File: src/rtl/btn_event_pkg.sv
// Shared types and default constants for the button event decoder.
// Optional feature macro: BTN_EVENT_AUTO_REPEAT_EN (auto-repeat pulses while long-held).
package btn_event_pkg;

    // Default hold time before long_press, in clock cycles after the press event
    localparam int unsigned BTN_LONG_CYCLES_DEF   = 1000;
    // Default auto-repeat period while long-held
    localparam int unsigned BTN_REPEAT_CYCLES_DEF = 200;
    // Default hold-counter width; 2^CNT_W must exceed both cycle counts
    localparam int unsigned BTN_CNT_W_DEF         = 16;

    // Decoder states; WAIT_LOW blocks a button held through reset from reporting a press
    typedef enum logic [1:0] {
        WAIT_LOW = 2'd0,
        IDLE     = 2'd1,
        PRESSED  = 2'd2,
        LONG     = 2'd3
    } btn_state_t;

    // True in the states where the button counts as held
    function automatic logic state_is_held(input btn_state_t s);
        return (s == PRESSED) || (s == LONG);
    endfunction

endpackage

File: src/rtl/btn_hold_counter.sv
// Hold counter for the button event decoder: synchronous clear, increment
// enable and a terminal-count flag against a caller-selected limit.
// The counter saturates at all-ones so it never wraps.
module btn_hold_counter #(
    parameter int unsigned CNT_W = 16
) (
    input  logic             clk,
    input  logic             rst_n,
    input  logic             clr,
    input  logic             en,
    input  logic [CNT_W-1:0] limit,
    output logic             tc
);

    logic [CNT_W-1:0] cnt;

    // Count register: clear has priority over increment; saturate at all-ones
    always_ff @(posedge clk or negedge rst_n) begin
        if (!rst_n) begin
            cnt <= '0;
        end else if (clr) begin
            cnt <= '0;
        end else if (en && (cnt != '1)) begin
            cnt <= cnt + CNT_W'(1);
        end
    end

    // Terminal count flag for the currently selected limit
    always_comb begin
        tc = (cnt == limit);
    end

endmodule

File: src/rtl/btn_event.sv
// Button event decoder: turns a debounced, synchronous button level into
// one-cycle press / release / long-press / auto-repeat pulses plus a held level.
// Optional feature macro: BTN_EVENT_AUTO_REPEAT_EN. When undefined, repeat_o is
// tied to 0 and the hold counter freezes once the long-held state is reached.
module btn_event
    import btn_event_pkg::*;
#(
    parameter int unsigned LONG_CYCLES   = BTN_LONG_CYCLES_DEF,
    parameter int unsigned REPEAT_CYCLES = BTN_REPEAT_CYCLES_DEF,
    parameter int unsigned CNT_W         = BTN_CNT_W_DEF
) (
    input  logic clk,
    input  logic rst_n,
    input  logic in,
    output logic press,
    output logic release_o,
    output logic long_press,
    output logic repeat_o,
    output logic held
);

    localparam logic [CNT_W-1:0] LONG_LIMIT   = CNT_W'(LONG_CYCLES - 1);
    localparam logic [CNT_W-1:0] REPEAT_LIMIT = CNT_W'(REPEAT_CYCLES - 1);

    btn_state_t       state_q;
    btn_state_t       state_d;

    logic             press_d;
    logic             release_d;
    logic             long_d;
    logic             repeat_d;

    logic             cnt_clr;
    logic             cnt_en;
    logic             cnt_tc;
    logic [CNT_W-1:0] cnt_limit;

    btn_hold_counter #(
        .CNT_W (CNT_W)
    ) u_hold_counter (
        .clk   (clk),
        .rst_n (rst_n),
        .clr   (cnt_clr),
        .en    (cnt_en),
        .limit (cnt_limit),
        .tc    (cnt_tc)
    );

    // Next-state, counter control and next-cycle event decode
    always_comb begin
        state_d   = state_q;
        press_d   = 1'b0;
        release_d = 1'b0;
        long_d    = 1'b0;
        repeat_d  = 1'b0;
        cnt_clr   = 1'b0;
        cnt_en    = 1'b0;
        cnt_limit = (state_q == LONG) ? REPEAT_LIMIT : LONG_LIMIT;

        unique case (state_q)
            WAIT_LOW: begin
                if (!in) begin
                    state_d = IDLE;
                end
            end
            IDLE: begin
                if (in) begin
                    state_d = PRESSED;
                    cnt_clr = 1'b1;
                    press_d = 1'b1;
                end
            end
            PRESSED: begin
                if (!in) begin
                    state_d   = IDLE;
                    release_d = 1'b1;
                end else if (cnt_tc) begin
                    state_d = LONG;
                    cnt_clr = 1'b1;
                    long_d  = 1'b1;
                end else begin
                    cnt_en = 1'b1;
                end
            end
            LONG: begin
                if (!in) begin
                    state_d   = IDLE;
                    release_d = 1'b1;
                end else begin
`ifdef BTN_EVENT_AUTO_REPEAT_EN
                    if (cnt_tc) begin
                        cnt_clr  = 1'b1;
                        repeat_d = 1'b1;
                    end else begin
                        cnt_en = 1'b1;
                    end
`else
                    cnt_en = 1'b0;
`endif
                end
            end
            default: begin
                state_d = WAIT_LOW;
            end
        endcase
    end

    // State register and registered event outputs; reset drops everything at once
    always_ff @(posedge clk or negedge rst_n) begin
        if (!rst_n) begin
            state_q    <= WAIT_LOW;
            press      <= 1'b0;
            release_o  <= 1'b0;
            long_press <= 1'b0;
            held       <= 1'b0;
        end else begin
            state_q    <= state_d;
            press      <= press_d;
            release_o  <= release_d;
            long_press <= long_d;
            held       <= state_is_held(state_d);
        end
    end

`ifdef BTN_EVENT_AUTO_REPEAT_EN
    // Registered auto-repeat pulse
    always_ff @(posedge clk or negedge rst_n) begin
        if (!rst_n) begin
            repeat_o <= 1'b0;
        end else begin
            repeat_o <= repeat_d;
        end
    end
`else
    // Auto-repeat disabled: output held low, decode result unused
    logic repeat_unused;
    always_comb begin
        repeat_unused = repeat_d;
        repeat_o      = 1'b0;
    end
`endif

endmodule

File: config.mk
export PLATFORM = ihp-sg13g2
export DESIGN_NAME = btn_event
export DESIGN_NICKNAME = d
export VERILOG_FILES = /design/src/rtl/btn_event_pkg.sv /design/src/rtl/btn_hold_counter.sv /design/src/rtl/btn_event.sv
export SDC_FILE = /design/constraint.sdc
export NUM_CORES = 1
export LEC_CHECK = 0
export BUFFER_PORTS_ARGS = -buffer_cell sg13g2_buf_4
export CAP_MARGIN = 20
export CORE_AREA = 20 20 83 86
export CTS_BUF_LIST = sg13g2_buf_8
export DETAILED_ROUTE_END_ITERATION = 6
export DIE_AREA = 0 0 103 106
export PLACE_DENSITY_LB_ADDON = 0.08
export SETUP_SLACK_MARGIN = 0.5
export SLEW_MARGIN = 20
export SYNTH_ARGS = -nofsm -noshare
export SYNTH_HDL_FRONTEND = slang
export SYNTH_SLANG_ARGS = --single-unit
export TNS_END_PERCENT = 5
File: constraint.sdc
create_clock -name clk -period 1.4 [get_ports clk]
set_clock_uncertainty 0.1 [all_clocks]
set_input_delay 0.28 -clock clk [delete_from_list [all_inputs] [get_ports clk]]
set_output_delay 0.28 -clock clk [all_outputs]
set_load 0.1 [all_outputs]
== Word level (Yosys, flattened, before mapping) ==
Cells that the tools add are included.
Word-level totals
  register bits after elaboration: 22
  bits in latches: 0
  memory bits (writable): 0
  ROM bits: 0
  input bits: 3
  output and inout bits: 5
  word-level logic and storage cells: 39
  memories: 0
Cells by class
  add/sub/neg operators: 1
  $mul: 0
  divide/modulo/power cells: 0
  $lt $le $gt $ge: 0
  eq/ne operators: 7
  shifts and indexed selects: 0
  muxes and demuxes: 19
  bitwise logic cells: 0
  reductions and logical operators: 6
Operators by type and width (count)
  $mux 16: 2
  $add 16x1->16 const B: 1
  $eq 16x10->1: 1
  $ne 16x16->1 const B: 1
  $mux 1: 10
  $mux 10: 1
  $eq 2x2->1 const B: 4
  $mux 2: 4
  $pmux 2 s3: 1
  $reduce_or 2->1: 2
  $eq 2x1->1 const B: 1
  $logic_not 2->1: 1
  $pmux 1 s2: 1
  $reduce_bool 2->1: 1
  $logic_and 1x1->1: 1
  $logic_or 1x1->1: 1

== Logic depth before layout (Yosys ltp) ==
  depth in word-level cells: 9
  depth in mapped cells: 6

== Hierarchy ==
Synthesis repeated with hierarchy kept, for this count alone.
Unflattened totals
  cells, all modules: 136
  area total of the unflattened synthesis: 2211.8 um2
By module, submodules not included
  btn_hold_counter: instances 1, cells each 115, area each 1838.0 um2
  btn_event: instances 1, cells each 21, area each 373.8 um2

== Least setup slack after synthesis ==
OpenSTA, ideal clock, no wires.
  path kind: reg-to-reg
  start: register, netlist name held
  end: register u_hold_counter.cnt[14]
  library setup time: 118 ps
  arrival: 1389 ps
  required time: 1182 ps
  setup slack: -207 ps
  stages on the path, launching flop included: 7
  path buffers: 1
  path through: dfrbpq_1 -> nand3b_1 -> buf_8 -> nor3_2 -> nand4_1 -> mux2_1 -> nor2b_2
RTL lines
  end signal, assigned: line btn_hold_counter.sv:24  | cnt <= cnt + CNT_W'(1);
  end, declared: line btn_hold_counter.sv:15  | logic [CNT_W-1:0] cnt;

== Worst setup path after layout ==
  start: register u_hold_counter.cnt[4]
  end: register u_hold_counter.cnt[11]
Between the ends
  longest elaborated chain between the ends: 6
  elaborated cells between the ends (all ways): 13
  classes of those cells: add/sub (1); eq/ne (2); mux (8); reduce/logical (2)
Ends and longest elaborated chain
  parallel branches: the longest is 6 deep, another holds $add 16x1->16
Several ways; the timed one is not identified. The select of a mux whose other input is x is not followed.
A chain may end at the register's enable or synchronous reset.

==> summary.txt <==
Synth
  – Distinct cells, synth: 28
  – Top_reg_cell synth: dfrbpq_1
  – Avg Synthesized Cell Area: around 18 um^2
  – Post-synthesis net count: about 120
  – Yosys reg bits: 21
  – Synth Instances: approximately 110
  – Largest area contributor in the netlist: dfrbpq_1
  – Area share of the largest cell type after synthesis: about half
  – Synth top area cells: dfrbpq_1 51%, xor2_1 6.5%, nand4_1 4.9%
  – Number of warnings issued by yosys: 1
  – Register area share after synthesis: 51.2%
  – Post-Syn Area: about 0.0020 mm^2

Global route
  – Initial antenna violation count: 0
  – Vias in the first global route: just over 900
  – Total track usage: roughly 4.4%
  – First-pass GRT wire length: slightly above 5 mm
  – Grt ovf: 0
  – Pin count of the biggest net entering global routing: 9

Min path
  – Hold crit path type: in2reg
  – Worst hold start: in

Critical path
  – Crit path max fanout: 7
  – Worst r2r src: u_hold_counter.cnt[4]
  – Crit path DAT: 1.24 ns
  – Setup crit end kind: flip-flop
  – Critical path startpoint category: flip-flop
  – Setup Crit Path Kind: reg2reg
  – CP startpoint: u_hold_counter.cnt[4]
  – Worst reg-to-reg setup slack: 0.09 ns
  – Worst EP required: ~1.3 ns

Drt
  – Vias per inst: between 6 and 7
  – Vias: 888
  – Post-route ant nets: 0
  – Drt first pass iters: 4
  – Avg WL per Cell: 21.2 um
  – Routed WL: about 3.1 mm
  – Drt initial violations: 54
  – Residual DRC: 0

Timing
  – RSZ-0062 raised after global routing: yes
  – Slew HR: around 90%
  – Max-fanout violation count: 0
  – WHS: roughly 0.18 ns
  – Final hold violations: 0
  – Final slew viol count: 0
  – Worst-Margin Slew: ~0.25 ns
  – Fraction of the cycle the final worst path needs: approximately 94%
  – Final setup vio count: 0
  – Fmax: ~0.76 GHz
  – Final setup margin: about 0.086 ns
  – Final min period: about 1.3 ns
  – Setup TNS Final: 0 ns

Power
  – Total power: ~1.3 mW
  – Internal: between 1 and 1.5 mW
  – Pleak: between 90 and 100 nW
  – Switch Pwr: approximately 230 uW
  – Combinational Power Share: 5.6%
  – Power per cell area: roughly 570 mW/mm^2
  – Clock network fraction of total power: approximately a third
  – Switching Share: roughly 17%
  – Maximum resistive drop on vdd: approximately 4.3 mV
  – Seq pwr share: a little over three fifths

Layout
  – Post-route cell area: approximately 0.0024 mm^2
  – # diodes: 0
  – Area growth from synthesis to layout: 18.2%
  – Non-filler cells, final: approximately 150
  – Fraction of layout instances using a drive strength above 1: roughly 20%
  – # nets final: roughly 150
  – Util after Layout: 62.9%

Outcome
  – Status: finished, final reports clean

Placement
  – Place WS: about 0.032 ns
  – Dpl hpwl: around 2.3 mm
  – Cell Area, Placed: about 0.0022 mm^2
  – Buffers on Ports: 6
  – Placer Congestion: 0.453
  – Dpl cells: 134

Floorplanning
  – Core area: 0.00377 mm^2
  – Starting Density: 53.2%
  – Die area: roughly 0.011 mm^2
  – Die Ht: between 100 and 150 um
  – Num ports: 8
  – # Taps: 0
  – Row cnt: 16
  – Die width: around 100 um

Clock tree
  – Worst-Skew Late Latency: 0.14 ns
  – Hold buffers post-CTS: 0
  – H-tree Lvls: 2
  – Root Buffer: buf_8
  – Worst-path clk slew: about 0.03 ns
  – Maximum root-to-sink buffer count: 2
  – Clk sink count: 21
  – Num CTS Buffers: 5
  – CTS tree: built

Run
  – Max Cap Viol: 0
-- what timing repair did --
action | 4_1_cts | 5_1_grt
endpoints found under the setup margin | 19 | 19
gates resized for setup | 4 | 1
pin swaps | 6 | 2
setup buffers | 3 | 1
-- registers in the layout, summed over array words and instances, names as in the netlist --
signal and cells:
release_o 1, press 1, held 1, long_press 1, state_q 1, u_hold_counter.cnt 16
-- synthesized netlist by cell type (3+ instances only) --
| cell | n |
|---|---|
| nor2_1 | 9 |
| and2_1 | 3 |
| nand4_1 | 9 |
| xnor2_1 | 3 |
| xor2_1 | 9 |
| a21oi_1 | 3 |
| o21ai_1 | 4 |
| or4_1 | 5 |
| inv_1 | 4 |
| nor2_2 | 9 |
| nor3_1 | 3 |
| nand2_1 | 5 |
| dfrbpq_1 | 21 |
| nand3_1 | 9 |
-- worst max-delay path: stages (launching register included) --
cell	delay, ns
dfrbpq_1	0.18
buf_1	0.10
nand4_1	0.17
nor3_2	0.15
buf_1	0.16
nand4_1	0.15
xor2_1	0.13
nor2_2	0.05
-- power groups by stage --
stage | clock network, mW | registers [mW] | logic (mW)
after floorplan | 0 | 0.865 | 0.0334
after global placement | 0 | 0.848 | 0.0737
after detailed placement | 0 | 0.848 | 0.0741
after CTS | 0.438 | 0.841 | 0.0751
after global routing | 0.465 | 0.842 | 0.0828
final | 0.432 | 0.841 | 0.0755
-- layout make-up --
class	instances	area, um^2
Timing Repair Buffer	29	265
Fill cell	200	1400
Tie cell	1	7.26
Clock inverter	3	16.3
Clock buffer	5	118
Sequential cell	21	1030
Inverter	4	21.8
Multi-Input combinational cell	83	913
-- cell families (layout without fill, tap and decap cells) --
family / Yosys count / count (layout) / synth area share, %
DFF: 21 / 21 / 51.2
AOI/OAI and AO/OA: 8 / 8 / 3.79
xor gates and xnor gates: 12 / 12 / 8.67
muxes: 1 / 1 / 0.903
and+or+nand+nor: 62 / 62 / 31.3
buffers and inverters: 7 / 41 / 3.79
other: 1 / 1 / 0.361
-- final timing paths --
check	to	cells past startpoint
worst min register to register	release_o	2
min in group asynchronous	u_hold_counter.cnt[10]	1
worst max-delay path	u_hold_counter.cnt[11]	7
max in group asynchronous	u_hold_counter.cnt[6]	2
worst max register to register	u_hold_counter.cnt[11]	7
worst min-delay path	release_o	2
-- metal layers --
layer | wire (um) | track usage (%) | vias to the layer above
Metal1 | - | - | 476
Metal2 | 1690 | 11.2 | 400
Metal3 | 1370 | 7.01 | 12
Metal4 | 36 | 0 | 0
Metal5 | 0 | 0 | -
-- cell usage in the layout (no fill, tap or decap) --
cell      instances
o21ai_1           4
buf_4             7
nand2b_1          1
a21oi_1           2
or4_1             5
or3_1             1
and2_1            3
inv_1             7
a21o_1            1
tielo             1
nor4_2            1
buf_8             5
dfrbpq_2          2
mux2_1            1
a21oi_2           1
nor2_1            9
buf_1            20
nand3b_1          1
xnor2_1           3
and4_1            1
nand4_1           9
nor2b_2           1
dfrbpq_1         19
nand3_1           9
nor2_2            9
and3_1            1
nand2_1           5
or2_1             1
nor3_2            1
nor4_1            1
xor2_1            9
buf_2             2
nor3_1            3
Power figures use the tool's default switching activity.
